This run uses the IHP SG13G2 PDK with a modified .lib file. The gates' delay, capacitance and power values were changed, so the results differ from those of the original IHP SG13G2. The other PDK files (.lef, .gds, wire RC) are unchanged.

`config.mk`:
```
export PLATFORM = ihp-sg13g2
export DESIGN_NAME = lieat_ifu_bpubht_flat
export DESIGN_NICKNAME = d
export VERILOG_FILES = /design/src/rtl/lieat_ifu_bpubht_pkg.sv /design/src/rtl/lieat_ifu_bpubht_if.sv /design/src/rtl/lieat_ifu_bpucnt.sv /design/src/rtl/lieat_ifu_bpubht.sv /design/src/flat_wrapper.sv
export SDC_FILE = /design/constraint.sdc
export NUM_CORES = 1
export LEC_CHECK = 0
export ABC_AREA = 1
export BUFFER_PORTS_ARGS = -buffer_cell sg13g2_buf_4
export CAP_MARGIN = 20
export CORE_MARGIN = 20
export CORE_UTILIZATION = 43
export CTS_CLUSTER_DIAMETER = 100
export CTS_CLUSTER_SIZE = 5
export DETAILED_ROUTE_END_ITERATION = 7
export GPL_TIMING_DRIVEN = 0
export LIB_FILES = /design/modified/sg13g2_stdcell_typ_1p20V_25C.lib
export SLEW_MARGIN = 0
export SYNTH_ARGS = -nofsm -noshare
export SYNTH_HDL_FRONTEND = slang
export SYNTH_SLANG_ARGS = --single-unit
```
`constraint.sdc`:
```
create_clock -name clk -period 5.8 [get_ports clk]
set_clock_uncertainty 0.1 [all_clocks]
set_input_delay 0.29 -clock clk [delete_from_list [all_inputs] [get_ports clk]]
set_output_delay 0.29 -clock clk [all_outputs]
set_load 0.01 [all_outputs]
```
`src/rtl/lieat_ifu_bpubht_pkg.sv`:
```
// Shared types and defaults for the IFU branch-history-table predictor.
// Optional gshare indexing is enabled by defining LIEAT_BPU_GSHARE_EN.
package lieat_ifu_bpubht_pkg;

  localparam int BPU_XLEN_DEF  = 32;
  localparam int BHT_DEPTH_DEF = 32;
  localparam int CNT_W_DEF     = 2;
  localparam int GHR_W_DEF     = 5;

  typedef enum logic [0:0] {
    BPU_STATE_IDLE  = 1'b0,
    BPU_STATE_CLEAR = 1'b1
  } bpu_state_e;

  function automatic logic [31:0] sat_inc32(input logic [31:0] v);
    return (v == 32'hFFFF_FFFF) ? v : v + 32'd1;
  endfunction

endpackage

```
`src/rtl/lieat_ifu_bpubht_if.sv`:
```
// Lookup, training, clear and statistics bundle of the BHT predictor.
// Fetch/EXU side uses master, the predictor uses slave.
interface lieat_ifu_bpubht_if #(
  parameter int XLEN  = 32,
  parameter int IDX_W = 5,
  parameter int GHR_W = 5
);

  logic [XLEN-1:0]  prdt_pc;
  logic             prdt_bxx;
  logic             prdt_taken;
  logic [IDX_W-1:0] prdt_index;
  logic [GHR_W-1:0] prdt_ghr;
  logic             upd_en;
  logic [IDX_W-1:0] upd_index;
  logic             upd_result;
  logic             upd_mispred;
  logic [GHR_W-1:0] upd_ghr;
  logic             clr_req;
  logic             clr_busy;
  logic [31:0]      stat_lookups;
  logic [31:0]      stat_mispreds;

  modport master (
    output prdt_pc, prdt_bxx,
    output upd_en, upd_index, upd_result,
    output upd_mispred, upd_ghr, clr_req,
    input  prdt_taken, prdt_index, prdt_ghr,
    input  clr_busy, stat_lookups, stat_mispreds
  );

  modport slave (
    input  prdt_pc, prdt_bxx,
    input  upd_en, upd_index, upd_result,
    input  upd_mispred, upd_ghr, clr_req,
    output prdt_taken, prdt_index, prdt_ghr,
    output clr_busy, stat_lookups, stat_mispreds
  );

endinterface

```
`src/rtl/lieat_ifu_bpucnt.sv`:
```
// One saturating counter cell of the BHT.
// Resets and re-initialises to weakly-not-taken.
module lieat_ifu_bpucnt #(
  parameter int CNT_W = 2
) (
  input  logic             clk,
  input  logic             rstn,
  input  logic             init,
  input  logic             inc,
  input  logic             dec,
  output logic [CNT_W-1:0] cnt
);

  localparam logic [CNT_W-1:0] INIT =
    CNT_W'((1 << (CNT_W - 1)) - 1);
  localparam logic [CNT_W-1:0] MAX = '1;
  localparam logic [CNT_W-1:0] ONE = CNT_W'(1);

  always_ff @(posedge clk or negedge rstn) begin
    if (!rstn) begin
      cnt <= INIT;
    end else if (init) begin
      cnt <= INIT;
    end else if (inc) begin
      if (cnt != MAX) cnt <= cnt + ONE;
    end else if (dec) begin
      if (cnt != '0) cnt <= cnt - ONE;
    end
  end

endmodule

```
`src/rtl/lieat_ifu_bpubht.sv`:
```
// Parametrised BHT direction predictor with clear sweep and stats.
// Define LIEAT_BPU_GSHARE_EN for gshare indexing with speculative GHR.
module lieat_ifu_bpubht
  import lieat_ifu_bpubht_pkg::*;
#(
  parameter int XLEN      = BPU_XLEN_DEF,
  parameter int BHT_DEPTH = BHT_DEPTH_DEF,
  parameter int CNT_W     = CNT_W_DEF,
  parameter int GHR_W     = GHR_W_DEF
) (
  input logic               clk,
  input logic               rstn,
  lieat_ifu_bpubht_if.slave bus
);

  localparam int IDX_W = $clog2(BHT_DEPTH);
  localparam logic [IDX_W-1:0] LAST = IDX_W'(BHT_DEPTH - 1);
  localparam logic [IDX_W-1:0] ONE  = IDX_W'(1);

  bpu_state_e       state;
  bpu_state_e       state_nxt;
  logic [IDX_W-1:0] ptr;
  logic [IDX_W-1:0] ptr_nxt;
  logic             idle;
  logic             clearing;
  logic             upd_act;
  logic             look_act;
  logic             mis_act;
  logic [IDX_W-1:0] pc_idx;
  logic [IDX_W-1:0] idx;
  logic [GHR_W-1:0] ghr_cur;
  logic [CNT_W-1:0] cnt [BHT_DEPTH];
  logic [31:0]      lookups;
  logic [31:0]      mispreds;
  logic             unused_ok;

  assign idle     = (state == BPU_STATE_IDLE);
  assign clearing = ~idle;
  assign pc_idx   = bus.prdt_pc[IDX_W+1:2];
  assign upd_act  = bus.upd_en & idle;
  assign look_act = bus.prdt_bxx & idle;
  assign mis_act  = upd_act & bus.upd_mispred;

  assign unused_ok = ^{bus.prdt_pc, bus.upd_ghr};

`ifdef LIEAT_BPU_GSHARE_EN
  logic [GHR_W-1:0] ghr;

  // mispredict recovery overrides the speculative shift
  always_ff @(posedge clk or negedge rstn) begin
    if (!rstn) begin
      ghr <= '0;
    end else if (clearing) begin
      ghr <= '0;
    end else if (mis_act) begin
      ghr <= GHR_W'({bus.upd_ghr, bus.upd_result});
    end else if (look_act) begin
      ghr <= GHR_W'({ghr, bus.prdt_taken});
    end
  end

  assign ghr_cur = ghr;
  assign idx     = pc_idx ^ IDX_W'(ghr);
`else
  assign ghr_cur = '0;
  assign idx     = pc_idx;
`endif

  for (genvar i = 0; i < BHT_DEPTH; i++) begin : g_cell
    logic hit;
    logic wipe;

    assign hit  = upd_act &&
                  (bus.upd_index == IDX_W'(i));
    assign wipe = clearing && (ptr == IDX_W'(i));

    lieat_ifu_bpucnt #(
      .CNT_W (CNT_W)
    ) u_cnt (
      .clk  (clk),
      .rstn (rstn),
      .init (wipe),
      .inc  (hit & bus.upd_result),
      .dec  (hit & ~bus.upd_result),
      .cnt  (cnt[i])
    );
  end

  always_ff @(posedge clk or negedge rstn) begin
    if (!rstn) begin
      state <= BPU_STATE_IDLE;
      ptr   <= '0;
    end else begin
      state <= state_nxt;
      ptr   <= ptr_nxt;
    end
  end

  always_comb begin
    state_nxt = state;
    ptr_nxt   = ptr;
    unique case (state)
      BPU_STATE_IDLE: begin
        if (bus.clr_req) begin
          state_nxt = BPU_STATE_CLEAR;
          ptr_nxt   = '0;
        end
      end
      BPU_STATE_CLEAR: begin
        ptr_nxt = ptr + ONE;
        if (ptr == LAST) state_nxt = BPU_STATE_IDLE;
      end
      default: state_nxt = BPU_STATE_IDLE;
    endcase
  end

  always_ff @(posedge clk or negedge rstn) begin
    if (!rstn) begin
      lookups  <= '0;
      mispreds <= '0;
    end else begin
      if (look_act) lookups <= sat_inc32(lookups);
      if (mis_act) mispreds <= sat_inc32(mispreds);
    end
  end

  assign bus.prdt_taken    = idle & cnt[idx][CNT_W-1];
  assign bus.prdt_index    = idx;
  assign bus.prdt_ghr      = clearing ? '0 : ghr_cur;
  assign bus.clr_busy      = clearing;
  assign bus.stat_lookups  = lookups;
  assign bus.stat_mispreds = mispreds;

endmodule

```
`src/flat_wrapper.sv`:
```
// flat-port wrapper written by rule: the top's interface ports become plain ports
module lieat_ifu_bpubht_flat import lieat_ifu_bpubht_pkg::*;
#(
  parameter int XLEN      = BPU_XLEN_DEF,
  parameter int BHT_DEPTH = BHT_DEPTH_DEF,
  parameter int CNT_W     = CNT_W_DEF,
  parameter int GHR_W     = GHR_W_DEF
)
  (clk, rstn, bus_prdt_pc, bus_prdt_bxx, bus_upd_en, bus_upd_index, bus_upd_result, bus_upd_mispred, bus_upd_ghr, bus_clr_req, bus_prdt_taken, bus_prdt_index, bus_prdt_ghr, bus_clr_busy, bus_stat_lookups, bus_stat_mispreds);
  lieat_ifu_bpubht_if #(.XLEN(XLEN), .GHR_W(GHR_W)) bus_i ();
  input logic clk;
  input logic rstn;
  input wire logic [$bits(bus_i.prdt_pc)-1:0] bus_prdt_pc;
  input wire logic [$bits(bus_i.prdt_bxx)-1:0] bus_prdt_bxx;
  input wire logic [$bits(bus_i.upd_en)-1:0] bus_upd_en;
  input wire logic [$bits(bus_i.upd_index)-1:0] bus_upd_index;
  input wire logic [$bits(bus_i.upd_result)-1:0] bus_upd_result;
  input wire logic [$bits(bus_i.upd_mispred)-1:0] bus_upd_mispred;
  input wire logic [$bits(bus_i.upd_ghr)-1:0] bus_upd_ghr;
  input wire logic [$bits(bus_i.clr_req)-1:0] bus_clr_req;
  output wire logic [$bits(bus_i.prdt_taken)-1:0] bus_prdt_taken;
  output wire logic [$bits(bus_i.prdt_index)-1:0] bus_prdt_index;
  output wire logic [$bits(bus_i.prdt_ghr)-1:0] bus_prdt_ghr;
  output wire logic [$bits(bus_i.clr_busy)-1:0] bus_clr_busy;
  output wire logic [$bits(bus_i.stat_lookups)-1:0] bus_stat_lookups;
  output wire logic [$bits(bus_i.stat_mispreds)-1:0] bus_stat_mispreds;
  assign bus_i.prdt_pc = bus_prdt_pc;
  assign bus_i.prdt_bxx = bus_prdt_bxx;
  assign bus_i.upd_en = bus_upd_en;
  assign bus_i.upd_index = bus_upd_index;
  assign bus_i.upd_result = bus_upd_result;
  assign bus_i.upd_mispred = bus_upd_mispred;
  assign bus_i.upd_ghr = bus_upd_ghr;
  assign bus_i.clr_req = bus_clr_req;
  assign bus_prdt_taken = bus_i.prdt_taken;
  assign bus_prdt_index = bus_i.prdt_index;
  assign bus_prdt_ghr = bus_i.prdt_ghr;
  assign bus_clr_busy = bus_i.clr_busy;
  assign bus_stat_lookups = bus_i.stat_lookups;
  assign bus_stat_mispreds = bus_i.stat_mispreds;
  lieat_ifu_bpubht #(.XLEN(XLEN), .BHT_DEPTH(BHT_DEPTH), .CNT_W(CNT_W), .GHR_W(GHR_W)) u_core (.clk(clk), .rstn(rstn), .bus(bus_i));
endmodule
```
`ihp-sg13g2_excerpts/config.mk`:
```
# Some lines of ihp-sg13g2/config.mk
# A value set with ?= is a default, which the design's own settings replace.
export DONT_USE_CELLS += \
sg13g2_lgcp_1 \
sg13g2_sighold \
sg13g2_slgcp_1 \
sg13g2_dfrbp_2
export IO_PLACER_V ?= Metal2
export IO_PLACER_H ?= Metal3
export CORE_MARGIN ?= 17.5
export PLACE_DENSITY ?= 0.65
export MIN_ROUTING_LAYER    ?= Metal2
export MAX_ROUTING_LAYER    ?= Metal5
```
`ihp-sg13g2_excerpts/tech.lef`:
```
# Some lines of ihp-sg13g2/lef/sg13g2_tech.lef
LAYER Metal2
  TYPE ROUTING ;
  DIRECTION VERTICAL ;
  PITCH 0.48 ;
  WIDTH 0.20 ;
END Metal2
LAYER Metal3
  TYPE ROUTING ;
  DIRECTION HORIZONTAL ;
  PITCH 0.42 ;
  WIDTH 0.20 ;
END Metal3
LAYER Metal4
  TYPE ROUTING ;
  DIRECTION VERTICAL ;
  PITCH 0.48 ;
  WIDTH 0.20 ;
END Metal4
LAYER Metal5
  TYPE ROUTING ;
  DIRECTION HORIZONTAL ;
  PITCH 0.42 ;
  WIDTH 0.20 ;
END Metal5
# Some lines of ihp-sg13g2/lef/sg13g2_stdcell.lef
SITE CoreSite
  CLASS CORE ;
  SIZE 0.48 BY 3.78 ;
END CoreSite
```
`ihp-sg13g2_excerpts/setRC.tcl`:
```
# Some lines of ihp-sg13g2/setRC.tcl
# Resistance in kohm and capacitance in pF, per um of wire. Final timing uses extracted values instead.
set_layer_rc -layer Metal2 -resistance 2.53519E-03 -capacitance 1.69121E-04
set_layer_rc -layer Metal3 -resistance 1.54329E-03 -capacitance 1.82832E-04
set_layer_rc -layer Metal4 -resistance 6.31424E-04 -capacitance 1.66454E-04
set_layer_rc -layer Metal5 -resistance 6.84051E-04 -capacitance 8.57431E-05
set_wire_rc -signal -resistance 2.07259E-03 -capacitance 1.73072E-04
set_wire_rc -clock -resistance 2.48603E-03 -capacitance 1.44812E-04
```
`ihp-sg13g2_excerpts/modified/cells.lib`:
```
/* modified .lib (not the original values) */
/* An excerpt, not the whole library; the values are the modified ones that the flow read. Cells:
   for some kinds of gate, the type with the most total area after synthesis (run 1). Some cells of
   the worst setup path after layout (run 1) are included. Delay tables are given for some arcs of
   that path, cut to the rows and columns near its slews and loads. The other tables are samples,
   cut to their first index points. Other cells, attributes and tables are omitted. */
/* /design/modified/sg13g2_stdcell_typ_1p20V_25C.lib (modified) */
library (sg13g2_stdcell_typ_1p20V_25C) {
  delay_model : table_lookup;
  capacitive_load_unit (1,pf);
  leakage_power_unit : "1pW";
  time_unit : "1ns";
  voltage_unit : "1V";
  input_threshold_pct_fall : 50;
  input_threshold_pct_rise : 50;
  nom_voltage : 1.2;
  output_threshold_pct_fall : 50;
  output_threshold_pct_rise : 50;
  slew_lower_threshold_pct_fall : 20;
  slew_lower_threshold_pct_rise : 20;
  slew_upper_threshold_pct_fall : 80;
  slew_upper_threshold_pct_rise : 80;
  power_lut_template (POWER_7x7ds1) {
    variable_1 : input_transition_time;
    variable_2 : total_output_net_capacitance;
  }
  lu_table_template (TIMING_DELAY_7x7ds1) {
    variable_1 : input_net_transition;
    variable_2 : total_output_net_capacitance;
  }
  power_lut_template (passive_POWER_7x1ds1) {
    variable_1 : input_transition_time;
  }
  cell (sg13g2_a21oi_1) {
    area : 9.072;
    cell_leakage_power : 141.951;
    pin (Y) {
      direction : "output";
      function : "!((A1*A2)+B1)";
      timing () {
        related_pin : "A1";
        timing_sense : negative_unate;
        timing_type : combinational;
        cell_rise (TIMING_DELAY_7x7ds1) {
          index_1 ("0.0186, 0.0966, 0.174");
          index_2 ("0.001, 0.0234");
          values ( \
            "0.0562922, 0.214444", \
            "0.0871774, 0.253394", \
            "0.104084, 0.286142" \
          );
        }
      }
    }
    pin (A1) {
      direction : "input";
      capacitance : 0.00247141;
    }
    pin (A2) {
      direction : "input";
      capacitance : 0.00250058;
    }
    pin (B1) {
      direction : "input";
      capacitance : 0.0023602;
    }
  }
  cell (sg13g2_and2_1) {
    area : 9.072;
    cell_leakage_power : 151.371;
    pin (X) {
      direction : "output";
      function : "(A*B)";
      timing () {
        related_pin : "A";
        timing_sense : positive_unate;
        timing_type : combinational;
        cell_rise (TIMING_DELAY_7x7ds1) {
          index_1 ("0.0186, 0.0966");
          index_2 ("0.001, 0.0234, 0.039");
          values ( \
            "0.0908276, 0.185062, 0.244935", \
            "0.134927, 0.230496, 0.290265" \
          );
        }
      }
    }
    pin (A) {
      direction : "input";
      capacitance : 0.0029748;
    }
    pin (B) {
      direction : "input";
      capacitance : 0.00296726;
    }
  }
  cell (sg13g2_buf_1) {
    area : 7.2576;
    cell_leakage_power : 76.1187;
    pin (X) {
      direction : "output";
      function : "A";
      timing () {
        related_pin : "A";
        timing_sense : positive_unate;
        timing_type : combinational;
        cell_fall (TIMING_DELAY_7x7ds1) {
          index_1 ("0.0186, 0.0966");
          index_2 ("0.001, 0.0234, 0.039, 0.0648");
          values ( \
            "0.0537523, 0.110049, 0.145629, 0.204171", \
            "0.0871909, 0.144979, 0.180627, 0.239216" \
          );
        }
      }
    }
    pin (A) {
      direction : "input";
      capacitance : 0.00230866;
    }
  }
  cell (sg13g2_dfrbpq_1) {
    area : 48.9888;
    cell_leakage_power : 433.939;
    pin (Q) {
      direction : "output";
      function : "IQ";
      timing () {
        related_pin : "CLK";
        timing_sense : non_unate;
        timing_type : rising_edge;
        cell_rise (TIMING_DELAY_7x7ds1) {
          index_1 ("0.0186, 0.0966");
          index_2 ("0.001, 0.0234, 0.039");
          values ( \
            "0.139118, 0.197185, 0.235736", \
            "0.172556, 0.231135, 0.269789" \
          );
        }
      }
    }
    pin (CLK) {
      direction : "input";
      capacitance : 0.0025758;
      internal_power () {
        rise_power (passive_POWER_7x1ds1) {
          index_1 ("0.0186, 0.0966");
          values ( \
            "0.0162388, 0.0156709" \
          );
        }
      }
    }
    pin (D) {
      direction : "input";
      capacitance : 0.00132025;
    }
    pin (RESET_B) {
      direction : "input";
      capacitance : 0.00473059;
    }
    ff (IQ,IQN) {
      clear : "RESET_B'";
      clocked_on : "CLK";
      next_state : "D";
    }
  }
  cell (sg13g2_inv_1) {
    area : 5.4432;
    cell_leakage_power : 69.9336;
    pin (Y) {
      direction : "output";
      function : "!(A)";
      timing () {
        related_pin : "A";
        timing_sense : negative_unate;
        timing_type : combinational;
        cell_rise (TIMING_DELAY_7x7ds1) {
          index_1 ("0.0186, 0.0966");
          index_2 ("0.001, 0.0234");
          values ( \
            "0.0160405, 0.0662196", \
            "0.0310701, 0.0993556" \
          );
        }
      }
    }
    pin (A) {
      direction : "input";
      capacitance : 0.00260938;
    }
  }
  cell (sg13g2_mux2_1) {
    area : 18.144;
    cell_leakage_power : 216.778;
    pin (X) {
      direction : "output";
      function : "(!S*A0)+(S*A1)";
      timing () {
        related_pin : "A0";
        timing_sense : positive_unate;
        timing_type : combinational;
        cell_rise (TIMING_DELAY_7x7ds1) {
          index_1 ("0.0186, 0.0966");
          index_2 ("0.001, 0.0234");
          values ( \
            "0.0730967, 0.138437", \
            "0.105955, 0.171603" \
          );
        }
      }
    }
    pin (A0) {
      direction : "input";
      capacitance : 0.00347569;
    }
    pin (A1) {
      direction : "input";
      capacitance : 0.00360576;
    }
    pin (S) {
      direction : "input";
      capacitance : 0.00631289;
    }
  }
  cell (sg13g2_nand2_1) {
    area : 7.2576;
    cell_leakage_power : 82.0581;
    pin (Y) {
      direction : "output";
      function : "!(A*B)";
      internal_power () {
        related_pin : "B";
        rise_power (POWER_7x7ds1) {
          index_1 ("0.0186, 0.0966, 0.174");
          index_2 ("0.001, 0.0234");
          values ( \
            "0.00214833, 0.00231082", \
            "0.00198032, 0.00216089", \
            "0.00210844, 0.00209298" \
          );
        }
      }
    }
    pin (A) {
      direction : "input";
      capacitance : 0.00245304;
    }
    pin (B) {
      direction : "input";
      capacitance : 0.0025314;
    }
  }
  cell (sg13g2_nand2_2) {
    area : 10.8864;
    pin (Y) {
      direction : "output";
      function : "!(A*B)";
      timing () {
        related_pin : "A";
        timing_sense : negative_unate;
        timing_type : combinational;
        cell_fall (TIMING_DELAY_7x7ds1) {
          index_1 ("0.0186, 0.0966, 0.174");
          index_2 ("0.001, 0.0468");
          values ( \
            "0.0269262, 0.124632", \
            "0.0472043, 0.164788", \
            "0.0586456, 0.199668" \
          );
        }
      }
    }
    pin (A) {
      direction : "input";
      capacitance : 0.00475288;
    }
    pin (B) {
      direction : "input";
      capacitance : 0.00485616;
    }
  }
  cell (sg13g2_nand3_1) {
    area : 9.072;
    pin (Y) {
      direction : "output";
      function : "!(A*B*C)";
      timing () {
        related_pin : "B";
        timing_sense : negative_unate;
        timing_type : combinational;
        cell_fall (TIMING_DELAY_7x7ds1) {
          index_1 ("0.0186, 0.0966, 0.174");
          index_2 ("0.001, 0.0234, 0.039");
          values ( \
            "0.0517154, 0.182984, 0.273195", \
            "0.0769219, 0.216373, 0.307039", \
            "0.0935438, 0.246973, 0.339222" \
          );
        }
      }
    }
    pin (A) {
      direction : "input";
      capacitance : 0.0024478;
    }
    pin (B) {
      direction : "input";
      capacitance : 0.00255807;
    }
    pin (C) {
      direction : "input";
      capacitance : 0.00253229;
    }
  }
  cell (sg13g2_nor2_1) {
    area : 7.2576;
    cell_leakage_power : 92.0451;
    pin (Y) {
      direction : "output";
      function : "!(A+B)";
    }
    pin (A) {
      direction : "input";
      capacitance : 0.00346638;
    }
    pin (B) {
      direction : "input";
      capacitance : 0.00332773;
    }
  }
  cell (sg13g2_nor2b_1) {
    area : 9.072;
    pin (Y) {
      direction : "output";
      function : "!(A+!B_N)";
      timing () {
        related_pin : "A";
        timing_sense : negative_unate;
        timing_type : combinational;
        cell_fall (TIMING_DELAY_7x7ds1) {
          index_1 ("0.0186, 0.0966");
          index_2 ("0.001, 0.0234");
          values ( \
            "0.0183665, 0.0619185", \
            "0.0361865, 0.100622" \
          );
        }
      }
    }
    pin (A) {
      direction : "input";
      capacitance : 0.00333277;
    }
    pin (B_N) {
      direction : "input";
      capacitance : 0.00258316;
    }
  }
  cell (sg13g2_o21ai_1) {
    area : 9.072;
    cell_leakage_power : 131.706;
    pin (Y) {
      direction : "output";
      function : "!((A1+A2)*B1)";
      timing () {
        related_pin : "A1";
        timing_sense : negative_unate;
        timing_type : combinational;
        cell_rise (TIMING_DELAY_7x7ds1) {
          index_1 ("0.0186, 0.0966");
          index_2 ("0.001, 0.0234, 0.039");
          values ( \
            "0.0634994, 0.212446, 0.314435", \
            "0.0905809, 0.24323, 0.345488" \
          );
        }
      }
    }
    pin (A1) {
      direction : "input";
      capacitance : 0.00424815;
    }
    pin (A2) {
      direction : "input";
      capacitance : 0.00420916;
    }
    pin (B1) {
      direction : "input";
      capacitance : 0.00404413;
    }
  }
  cell (sg13g2_tielo) {
    area : 7.2576;
    cell_leakage_power : 43.9645;
    pin (L_LO) {
      direction : "output";
      function : "0";
    }
  }
  cell (sg13g2_xnor2_1) {
    area : 14.5152;
    cell_leakage_power : 200.61;
    pin (Y) {
      direction : "output";
      function : "!(A^B)";
      timing () {
        related_pin : "A";
        timing_sense : non_unate;
        timing_type : combinational;
        cell_rise (TIMING_DELAY_7x7ds1) {
          index_1 ("0.0186, 0.0966, 0.174");
          index_2 ("0.001, 0.0234, 0.039");
          values ( \
            "0.0576599, 0.1976, 0.292928", \
            "0.0868541, 0.231698, 0.327412", \
            "0.10499, 0.261149, 0.35769" \
          );
        }
      }
      internal_power () {
        related_pin : "B";
        rise_power (POWER_7x7ds1) {
          index_1 ("0.0186, 0.0966, 0.174");
          index_2 ("0.001, 0.0234");
          values ( \
            "0.00827285, 0.00823846", \
            "0.00792217, 0.00808612", \
            "0.00792797, 0.00810062" \
          );
        }
      }
    }
    pin (A) {
      direction : "input";
      capacitance : 0.00477852;
    }
    pin (B) {
      direction : "input";
      capacitance : 0.00432506;
    }
  }
}
```
(results with the modified .lib)
# Cells and area after synthesis (run 1), for the excerpt's cell types
synth_cells_by_type:
  columns: ["cell_type", "count", "total_area_um2"]
  rows:
  - ["dfrbpq_1", 134, 6564.5]
  - ["nand2_1", 183, 1328.1]
  - ["xnor2_1", 81, 1175.7]
  - ["nor2_1", 132, 958.0]
  - ["nand3_1", 94, 852.8]
  - ["inv_1", 149, 811.0]
  - ["o21ai_1", 82, 743.9]
  - ["a21oi_1", 51, 462.7]
  - ["nand2_2", 42, 457.2]
  - ["buf_1", 38, 275.8]
  - ["nor2b_1", 21, 190.5]
  - ["mux2_1", 5, 90.7]
  - ["and2_1", 3, 27.2]
  - ["tielo", 1, 7.3]
  - ["types not in the excerpt (14)", 136, 1587.3]
  - ["all cells", 1152, 15532.8]

# Slew, load and delay along the final worst setup path (run 1)
# Loads are pin plus wire capacitance. Wire resistance can move a delay away from a plain table lookup.
layout_path_start:
  path_kind: "reg2reg"
  launch_clock_arrival_ns: 0.3746
layout_path_arcs:
  columns: ["cell_type", "arc", "edge_in_out", "wire_delay_in_ns", "in_slew_ns", "load_pF", "cell_delay_ns", "t_out_ns"]
  rows:
  - ["dfrbpq_1", "CLK->Q", "rise->rise", 0.0000, 0.0243, 0.0221, 0.1961, 0.5706]
  - ["nand3_1", "B->Y", "rise->fall", 0.0002, 0.0860, 0.0202, 0.1919, 0.7628]
  - ["nor3_2", "C->Y", "fall->rise", 0.0003, 0.1826, 0.0189, 0.1473, 0.9104]
  - ["nand4_1", "A->Y", "rise->fall", 0.0003, 0.1391, 0.0194, 0.2451, 1.1558]
  - ["nor3_2", "C->Y", "fall->rise", 0.0004, 0.2399, 0.0219, 0.1715, 1.3277]
  - ["nand4_1", "A->Y", "rise->fall", 0.0004, 0.1606, 0.0189, 0.2496, 1.5776]
  - ["nor3_2", "C->Y", "fall->rise", 0.0001, 0.2382, 0.0213, 0.1685, 1.7463]
  - ["nand4_1", "A->Y", "rise->fall", 0.0001, 0.1572, 0.0180, 0.2406, 1.9870]
  - ["nor3_2", "C->Y", "fall->rise", 0.0002, 0.2289, 0.0196, 0.1594, 2.1466]
  - ["nand4_1", "A->Y", "rise->fall", 0.0001, 0.1481, 0.0159, 0.2189, 2.3656]
  - ["nor3_2", "C->Y", "fall->rise", 0.0002, 0.2063, 0.0132, 0.1272, 2.4930]
  - ["nand4_1", "A->Y", "rise->fall", 0.0002, 0.1154, 0.0164, 0.2116, 2.7048]
  - ["nor3_2", "C->Y", "fall->rise", 0.0003, 0.2071, 0.0088, 0.1081, 2.8132]
  - ["nor2b_1", "A->Y", "rise->fall", 0.0001, 0.0962, 0.0093, 0.0599, 2.8732]
  - ["buf_8", "A->X", "fall->fall", 0.0001, 0.0412, 0.0101, 0.0785, 2.9518]
  - ["buf_1", "A->X", "fall->fall", 0.0001, 0.0206, 0.0433, 0.1558, 3.1078]
  - ["buf_8", "A->X", "fall->fall", 0.0008, 0.1414, 0.0187, 0.1234, 3.2319]
  - ["buf_1", "A->X", "fall->fall", 0.0001, 0.0277, 0.0336, 0.1370, 3.3690]
  - ["nand2_1", "A->Y", "fall->rise", 0.0007, 0.1118, 0.0071, 0.0682, 3.4380]
  - ["nand2_2", "A->Y", "rise->fall", 0.0001, 0.0526, 0.0019, 0.0378, 3.4759]
layout_capture:
  arrival_time_ns: 3.4759
  t_required_ns: 5.9736
  setup_slack_ns: 2.4977

(results with the modified .lib)
==> results of run 1 <==
==> sequential cells by signal, indices dropped and copies added, names as in the netlist <==
name and count:
u_core.g_cell.u_cnt.cnt 64, u_core.bus.stat_lookups 32, u_core.bus.stat_mispreds 32, u_core.ptr 5, u_core.state 1
==> cells in the final DEF, fill, tap and decap left out, types with 51 or more instances in the layout <==
master / n
o21ai_1: 82
xnor2_1: 81
nand3_1: 94
buf_4: 87
nor3_1: 56
nand2_1: 183
inv_1: 149
a21oi_1: 51
buf_1: 81
dfrbpq_1: 134
nor2_1: 132
==> logic make-up (layout without fill, tap and decap cells) <==
family | after synthesis | count (layout) | share of synthesized area [%]
AO/OA/AOI/OAI | 153 | 153 | 9.32
XOR/XNOR | 88 | 88 | 8.22
buffers and inverters | 197 | 377 | 8.50
flip-flops | 134 | 134 | 42.3
multiplexers | 5 | 5 | 0.584
other | 1 | 5 | 0.0467
AND/OR/NAND/NOR | 574 | 574 | 31.1
==> final cells by class <==
type | count | share of cell area [%]
multi-input combinational | 820 | 41.0
sequential | 134 | 35.2
clock buffer | 55 | 8.37
timing repair buffer | 125 | 8.07
inverter | 149 | 4.36
buffer | 48 | 2.74
tie | 5 | 0.195
==> through the flow <==
stage / util [%] / total power [mW]
floorplan: - / 3.02
global placement: 47.7 / 3.22
detailed placement: 48.6 / 3.26
CTS: 53.0 / 4.87
global route: 53.0 / 5.03
finish: 53.0 / 4.86
==> routing by layer <==
layer,share of wire [%],global-route usage (%),up-vias
Metal1,-,-,4166
Metal2,51,19.1,3470
Metal3,46,13.7,159
Metal4,3.3,0.0749,0
Metal5,0,0,-
==> power by group <==
| part | internal, mW | switching (mW) |
|---|---|---|
| clock | 1.26 | 0.344 |
| combinational | 0.380 | 0.437 |
| sequential | 2.31 | 0.121 |
| total | 3.95 | 0.902 |
==> final timing paths <==
kind	start	endpoint	slack, ns	depth (start not counted)
setup reg to reg	u_core.bus.stat_lookups[0]	u_core.bus.stat_lookups[24]	2.50	19
hold reg to reg	u_core.bus.stat_mispreds[1]	u_core.bus.stat_mispreds[1]	0.17	1
setup / recovery	u_core.bus.stat_lookups[0]	u_core.bus.stat_lookups[24]	2.50	19
hold / removal	bus_clr_req	u_core.state	0.05	3
max in group asynchronous	rstn	u_core.g_cell[8].u_cnt.cnt[0]	4.74	5
min in group asynchronous	rstn	u_core.ptr[4]	0.36	3
==> worst max-delay path: stages, from the launching register on <==
cell and delay (ns):
dfrbpq_1 0.20, nand3_1 0.19, nor3_2 0.15, nand4_1 0.25, nor3_2 0.17, nand4_1 0.25, nor3_2 0.17, nand4_1 0.24
nor3_2 0.16, nand4_1 0.22, nor3_2 0.13, nand4_1 0.21, nor3_2 0.11, nor2b_1 0.06, buf_8 0.08, buf_1 0.16
buf_8 0.12, buf_1 0.14, nand2_1 0.07, nand2_2 0.04
==> out/qor.txt, run 1 <==
CTS tree - done
Core Footprint - 0.0351 mm²
Metal2 WL - 15.9 mm
Largest net degree at the start of global routing - 17
Fin crit period - 3.30 ns
FMAX - 303 MHz
Die width - 230 µm
# H-tree levels - 5
Top cells by area, synth - dfrbpq_1, nand2_1, xnor2_1, nor2_1, nand3_1
Flops & latches, synth - 134
Placed Instances - 1281
Power Dens Cells - 261 mW/mm²
Ys Warns - 1
Cell area after placement - 0.0171 mm²
Peak supply drop - 5230 µV
Final #Nets - 1381
Rel. slew slack - 87.3%
Library cells used by synthesis - 28
TritonCTS Buffers - 49
Initial Util - 44.2%
Crit Path Class - reg2reg
Hold Path Class - in2reg
Share of layout cells above drive strength 1 - 14.7%
Total Routing Usage GR - 8.10%
Routed WL - 31.5 mm
Fin area - 0.0186 mm²
Metal4 wire len - 1.04 mm
Cell with the most instances after synthesis - nand2_1
Clock transition at path regs - 0.02 ns
Routed Metal3 length - 14.6 mm
Share of the synthesized area in the top cell type - 42.3%
Fill cells - 2057
Drt drc - 0
Post_cts resized - 0
Worst Setup Start Kind - flop
Vias in the first global route - 7851
CTS sink cnt - 134
Synth area leader - dfrbpq_1
# setup viols final - 0
Initial DRC count - 359
Antenna Nets Post-Route - 0
Final Cycle Share - 56.9%
Top cell types by occurrence after synthesis - nand2_1, inv_1, dfrbpq_1, nor2_1, nand3_1
DP HPWL - 24.6 mm
Post-CTS Setup Inserts - 0
CTS Hold Buffers Added - 0
Worst setup margin - 2.50 ns
Multi-input gate area - 0.00764 mm²
Via Count - 7795
I/O Pins - 125
Initial antenna violation count - 0
IO Port Bufs - 82
Ant. Diodes - 0
Area Growth Syn to Fin - 19.9%
First-pass GRT wire length - 49.9 mm
1st-pass router iterations - 5
Worst Path Max Fanout - 8
Top FF cell, synth - dfrbpq_1
Status - finished, violations left
Leak Pwr - 893 nW
RD Place Congestion - 0.523
Crit path capture type - flop
CP required - 5.97 ns
Final Max Tran Viols - 0
Failing checks - max-fanout violations
Register area - 0.00656 mm²
Non-filler instance count after layout - 1336
Seq/Total Area, Yosys - 42.3%
Setup TNS - 0 ns
Die area - 0.0529 mm²
Mapped Area - 0.0155 mm²
Worst EP arrival - 3.48 ns
Grt ovf - 0
Chip Height - 230 µm
TAP cells - 0
Clock latency on the worst-skew pair - 0.38 ns
Root Buffer - buf_8
Number of max-cap violations - 0
Slew @ Worst Pin - 0.318 ns
Pins over their fanout limit - 1
Pre-CTS setup slack - 2.51 ns
RSZ-0062 raised after global routing - false
Vias per cell - 5.83
Hold Vio Cnt, Final - 0
Avg Inst Size Synth - 13.5 µm²
Final hold slack - 0.0527 ns
Drt wl/cell - 23.6 µm
# rows - 49
Cells after Synth - 1152
Longest Clk Path Bufs - 3
(Power assumes the default switching activity.)
==> inputs of run 2 (changes only) <==
--- a/config.mk
+++ b/config.mk
@@ -15,6 +15,7 @@
 export DETAILED_ROUTE_END_ITERATION = 7
 export GPL_TIMING_DRIVEN = 0
 export LIB_FILES = /design/modified/sg13g2_stdcell_typ_1p20V_25C.lib
+export PLACE_DENSITY = 0.65
 export SLEW_MARGIN = 0
 export SYNTH_ARGS = -nofsm -noshare
 export SYNTH_HDL_FRONTEND = slang
==> constraint.sdc (replaced) <==
create_clock -name clk -period 2.7 [get_ports clk]
set_clock_uncertainty 0.1 [all_clocks]
set_input_delay 0.135 -clock clk [delete_from_list [all_inputs] [get_ports clk]]
set_output_delay 0.135 -clock clk [all_outputs]
set_load 0.01 [all_outputs]
(results with the modified .lib)
==> run 2 against run 1 <==
Compared with the run above: the run still ends with max-fanout violations unresolved; power is 120% higher; clock-buffer cell count stayed put; wire length is 7.8% higher; via count is 6.8% higher; cell area is 6.1% higher; core utilization is 3.2 points higher; sequential share of layout area is 2.0 points lower; clock power is 110% higher; setup slack worse by 2.4 ns; critical path depth is 2 higher; global-route usage is 0.58 points higher; largest cell class unchanged; largest power group unchanged; highest routed layer is now Metal5.
==> out/qor.txt, run 2 (synthesized netlist as in run 1, its figures left out) <==
Status - finished, violations left
Failing checks - max-fanout violations
Peak supply drop - 10100 µV (+94%)
Fin area - 0.0198 mm² (+6.1%)
Routed WL - 34.0 mm (+7.8%)
Rel. slew slack - 87.3% (about the same)
# H-tree levels - 5 (unchanged)
Non-filler instance count after layout - 1439 (+7.7%)
Commonest cells after routing, fill and taps aside - buf_1, nand2_1, inv_1, dfrbpq_1, nor2_1
Initial DRC count - 384 (+7.0%)
Worst setup margin - 0.123 ns (-2.37 ns)
Core Footprint - 0.0351 mm² (unchanged)
# rows - 49 (unchanged)
Worst Path Max Fanout - 8 (unchanged)
Clock latency on the worst-skew pair - 0.38 ns (about the same)
Final Cycle Share - 95.4% (+38 points)
Metal2 Track Usage GR - 20.8% (+1.7 points)
Reg with most FFs - u_core.g_cell.u_cnt.cnt
Share of layout cells above drive strength 1 - 16.7% (+2.0 points)
Setup TNS - 0 ns (unchanged)
Crit path capture type - flop
Most Crowded Layer GR - Metal2
Final Max Tran Viols - 0 (unchanged)
RD Place Congestion - 0.523 (unchanged)
I/O Pins - 125 (unchanged)
CP required - 2.87 ns (-3.10 ns)
Longest Clk Path Bufs - 3 (unchanged)
First-pass GRT wire length - 53.5 mm (+7.2%)
TritonCTS Buffers - 49 (unchanged)
Antenna Nets Post-Route - 0 (unchanged)
Worst Setup Start Kind - flop
Leak Pwr - 858 nW (-3.9%)
Via Count - 8326 (+6.8%)
Post-Route Utilization - 56.3% (+3.2 points)
Ant. Diodes - 0 (unchanged)
Final hold slack - 0.0458 ns (-0.00691 ns)
Initial antenna violation count - 0 (unchanged)
Drt wl/cell - 23.6 µm (+0.10%)
GRT Metal3 Usage - 14.2% (+0.45 points)
Total Routing Usage GR - 8.67% (+0.58 points)
Vias in the first global route - 8354 (+6.4%)
Fill cells - 1955 (-5.0%)
Area Growth Syn to Fin - 27.2%
Worst EP arrival - 2.75 ns (-0.73 ns)
Number of max-cap violations - 0 (unchanged)
1st-pass router iterations - 5 (unchanged)
CTS tree - done
Max reg flops - 64 (unchanged)
Initial Util - 44.2% (unchanged)
Slew @ Worst Pin - 0.318 ns (-0.000550 ns)
Fin crit period - 2.58 ns (-0.726 ns)
Most common cell after layout, fill and taps aside - buf_1
Root Buffer - buf_8
# setup viols final - 0 (unchanged)
Vias per cell - 5.79 (-0.83%)
RSZ-0062 raised after global routing - true
Die area - 0.0529 mm² (unchanged)
Chip Height - 230 µm (unchanged)
Pins over their fanout limit - 1 (unchanged)
Die width - 230 µm (unchanged)
Cell area after placement - 0.0171 mm² (unchanged)
Largest net degree at the start of global routing - 17 (unchanged)
Grt ovf - 0 (unchanged)
Hold Vio Cnt, Final - 0 (unchanged)
Crit Path Class - reg2reg
Hold Path Class - in2reg
IO Port Bufs - 82 (unchanged)
CTS sink cnt - 134 (unchanged)
Metal4 Use GR - 0.450% (+0.37 points)
Placed Instances - 1281 (unchanged)
Drt drc - 0 (unchanged)
Power Total - 10.6 mW (+120%)
FMAX - 388 MHz (+28%)
DP HPWL - 24.6 mm (unchanged)
Pre-CTS setup slack - -0.589 ns (-3.10 ns)
Power Dens Cells - 535 mW/mm² (+110%)
Final #Nets - 1484 (+7.5%)
Clock transition at path regs - 0.03 ns (about the same)
TAP cells - 0 (unchanged)
[run 2: cell count changes in the layout (fill, tap and decap cells not counted), moves of 4 or more]
cell / before / now
nand2_1: 183 / 166
nand2_2: 42 / 59
buf_2: 6 / 10
nor3_1: 56 / 52
nor2_1: 132 / 127
nor2_2: 0 / 5
buf_16: 18 / 24
buf_1: 81 / 171
dfrbpq_2: 0 / 4
nor3_2: 8 / 12
dfrbpq_1: 134 / 130
[run 2: timing repair]
item	CTS	global route
setup endpoints to repair	60	57
resized for setup	25	39
setup buffers	116	21
pin swaps	17	26
endpoints found under the hold margin	8	0
hold buffers	2	0
[run 2: final timing paths]
kind                                         startpoint                              to  slack, ns  cells past startpoint
setup / recovery             u_core.bus.stat_lookups[0]     u_core.bus.stat_lookups[21]       0.12                     21
hold reg to reg            u_core.bus.stat_mispreds[23]    u_core.bus.stat_mispreds[23]       0.17                      1
setup reg to reg             u_core.bus.stat_lookups[0]     u_core.bus.stat_lookups[21]       0.12                     21
min in group asynchronous                          rstn  u_core.g_cell[17].u_cnt.cnt[1]       0.19                      3
max in group asynchronous                          rstn   u_core.g_cell[8].u_cnt.cnt[0]       1.81                      5
hold / removal                          bus_upd_mispred    u_core.bus.stat_mispreds[29]       0.05                      4
[run 2: cell type report]
type | count | area, µm² | share of cell area (%)
multi-input cells | 820 | 7760 | 39.3
flip-flops and latches | 134 | 6570 | 33.3
repair buffers | 229 | 2500 | 12.7
clock buffers | 55 | 1560 | 7.89
inverters | 149 | 811 | 4.10
plain buffers | 47 | 519 | 2.63
tie cells | 5 | 36.3 | 0.184
[run 2: where the power goes]
group | switching (mW) | internal [mW]
clock | 0.744 | 2.71
sequential | 0.254 | 4.97
combinational | 0.974 | 0.907
total | 1.97 | 8.59
[run 2: routing by layer]
layer   wire (µm)  vias to the layer above
Metal1          -                     4370
Metal4       1400                        2
Metal3      15100                      211
Metal2      17500                     3743
Metal5         17                        -
[run 2: critical path, cell delays in order (launching register included)]
cell and delay, ns:
dfrbpq_2 0.16, nand3_1 0.13, nor3_2 0.10, nand4_1 0.15
buf_1 0.12, nor3_2 0.09, nand4_1 0.15, buf_1 0.12
nor3_2 0.07, nand4_1 0.14, nor3_2 0.11, nand4_1 0.17
nor3_2 0.09, nand4_1 0.16, buf_1 0.12, nor3_2 0.09
nor2b_2 0.07, buf_16 0.09, buf_8 0.08, buf_16 0.08
nand2_1 0.04, nand2_2 0.04
==> inputs of run 3 (changes only) <==
--- a/config.mk
+++ b/config.mk
@@ -13,10 +13,8 @@
 export CTS_CLUSTER_DIAMETER = 100
 export CTS_CLUSTER_SIZE = 5
 export DETAILED_ROUTE_END_ITERATION = 7
-export GPL_TIMING_DRIVEN = 0
 export LIB_FILES = /design/modified/sg13g2_stdcell_typ_1p20V_25C.lib
 export PLACE_DENSITY = 0.65
-export SLEW_MARGIN = 0
 export SYNTH_ARGS = -nofsm -noshare
 export SYNTH_HDL_FRONTEND = slang
 export SYNTH_SLANG_ARGS = --single-unit
(results with the modified .lib)
==> run 3 against run 2 <==
Compared with the run above: the flow still finishes with violations (max-fanout violations); core utilization down 3.4 points; clock power about the same; power down 2.0%; non-clock buffer count down 112; maximum frequency up 2.8%; largest cell class unchanged; largest power group unchanged.
==> out/qor.txt, run 3 (synthesized netlist as in run 1, its figures left out) <==
Routed WL - 29.8 mm (-12%)
Total Routing Usage GR - 7.61% (-1.1 points)
Peak supply drop - 6980 µV (-31%)
Final Cycle Share - 92.8% (-2.6 points)
Drt wl/cell - 22.5 µm (-4.8%)
Hold Path Class - in2reg
Clock transition at path regs - 0.03 ns (about the same)
CP required - 2.87 ns (about the same)
Final hold slack - 0.0685 ns (+0.0227 ns)
Crit path capture type - flop
Worst Setup Start Kind - flop
Slew @ Worst Pin - 0.416 ns (+0.0986 ns)
Post-Route Utilization - 52.9% (-3.4 points)
Area Growth Syn to Fin - 19.6%
Worst EP arrival - 2.68 ns (-0.07 ns)
Hold Vio Cnt, Final - 0 (unchanged)
TritonCTS Buffers - 49 (unchanged)
Worst setup margin - 0.194 ns (+0.0703 ns)
# H-tree levels - 5 (unchanged)
Status - finished, violations left
Pins over their fanout limit - 1 (unchanged)
Worst Path Max Fanout - 4 (-4)
Fin crit period - 2.51 ns (-0.0703 ns)
Root Buffer - buf_8
CTS tree - done
Final #Nets - 1372 (-7.5%)
# setup viols final - 0 (unchanged)
IO Port Bufs - 87 (+6.1%)
Die width - 230 µm (unchanged)
Drt drc - 0 (unchanged)
Vias in the first global route - 7803 (-6.6%)
Placed Instances - 1254 (-2.1%)
Commonest cells after routing, fill and taps aside - nand2_1, inv_1, dfrbpq_1, nor2_1, nand3_1
Crit Path Class - reg2reg
Fin area - 0.0186 mm² (-6.0%)
Vias per cell - 5.75 (-0.62%)
Power Dens Cells - 557 mW/mm² (+4.2%)
FMAX - 399 MHz (+2.8%)
First-pass GRT wire length - 47.8 mm (-11%)
DP HPWL - 23.0 mm (-6.5%)
RD Place Congestion - 0.525 (+0.36%)
Number of max-cap violations - 0 (unchanged)
Clock latency on the worst-skew pair - 0.38 ns (about the same)
Initial Util - 44.2% (unchanged)
Non-filler instance count after layout - 1327 (-7.8%)
Initial DRC count - 369 (-3.9%)
Max reg flops - 64 (unchanged)
I/O Pins - 125 (unchanged)
Grt ovf - 0 (unchanged)
Pre-CTS setup slack - 0.0594 ns (+0.649 ns)
Ant. Diodes - 0 (unchanged)
Rel. slew slack - 83.4% (-3.9 points)
Final Max Tran Viols - 0 (unchanged)
Power Total - 10.3 mW (-2.0%)
Most common cell after layout, fill and taps aside - nand2_1
Initial antenna violation count - 0 (unchanged)
Cell area after placement - 0.0168 mm² (-1.6%)
Failing checks - max-fanout violations
Share of layout cells above drive strength 1 - 15.9% (-0.85 points)
Antenna Nets Post-Route - 0 (unchanged)
Chip Height - 230 µm (unchanged)
Largest net degree at the start of global routing - 17 (unchanged)
Core Footprint - 0.0351 mm² (unchanged)
1st-pass router iterations - 4 (-1)
# rows - 49 (unchanged)
CTS sink cnt - 134 (unchanged)
Longest Clk Path Bufs - 3 (unchanged)
Setup TNS - 0 ns (unchanged)
TAP cells - 0 (unchanged)
Reg with most FFs - u_core.g_cell.u_cnt.cnt
Leak Pwr - 903 nW (+5.2%)
Via Count - 7630 (-8.4%)
Die area - 0.0529 mm² (unchanged)
[run 3: cell count changes in the layout (fill, tap and decap cells not counted), sizes merged]
cell and delta:
dlygate4sd3 +4, buf -116
[run 3: final cells by class]
class                      instances  area [µm²]
inverter                         149         811
sequential                       134        6570
multi-input combinational        820        7680
tie                                5        36.3
fill                            2006       16500
timing repair buffer             164        1930
clock buffer                      55        1560
[run 3: timing repair]
action                     4_1_cts  5_1_grt
resized for setup                0       10
setup buffers                    0       13
hold buffers                     6        0
hold endpoints to repair        17        0
setup endpoints to repair        0       53
[run 3: path summary, 6_finish.rpt]
kind                                        startpoint                             to  slack, ns  cells past startpoint
setup / recovery           u_core.bus.stat_mispreds[0]   u_core.bus.stat_mispreds[18]       0.19                     27
hold / removal                        bus_upd_index[3]  u_core.g_cell[7].u_cnt.cnt[0]       0.07                      5
setup reg to reg           u_core.bus.stat_mispreds[0]   u_core.bus.stat_mispreds[18]       0.19                     27
hold reg to reg            u_core.bus.stat_lookups[31]    u_core.bus.stat_lookups[31]       0.17                      2
max in group asynchronous                         rstn  u_core.g_cell[0].u_cnt.cnt[1]       1.49                      5
min in group asynchronous                         rstn   u_core.bus.stat_mispreds[14]       0.24                      2
[run 3: per-layer routing]
| layer | part of all wire, % | vias to the layer above | track usage [%] | wire, µm |
|---|---|---|---|---|
| Metal5 | 0 | - | 0 | 0 |
| Metal4 | 2.8 | 0 | 0.0583 | 840 |
| Metal3 | 47 | 134 | 12.9 | 13900 |
| Metal2 | 50 | 3359 | 17.9 | 15000 |
| Metal1 | - | 4137 | - | - |
[run 3: critical path, cell delays in order (launching register included)]
cell      delay [ns]
dfrbpq_2        0.18
nand2_2         0.06
nor2_2          0.06
nand2_2         0.06
nor2b_1         0.08
nand2_2         0.06
nor2_1          0.06
nand2_1         0.08
nor2_1          0.08
nand2_1         0.09
nor2_1          0.09
nand2_2         0.08
nor3_2          0.07
nand4_1         0.18
buf_1           0.12
buf_1           0.08
buf_1           0.07
buf_1           0.07
buf_1           0.06
buf_1           0.07
buf_1           0.07
buf_1           0.07
buf_1           0.06
buf_1           0.06
buf_1           0.08
nor2_1          0.06
nand3_1         0.09
xnor2_1         0.11
[run 3: report_power, final]
| part | internal, mW | switching, mW |
|---|---|---|
| logic | 0.775 | 0.899 |
| clock network | 2.71 | 0.727 |
| registers | 4.97 | 0.268 |
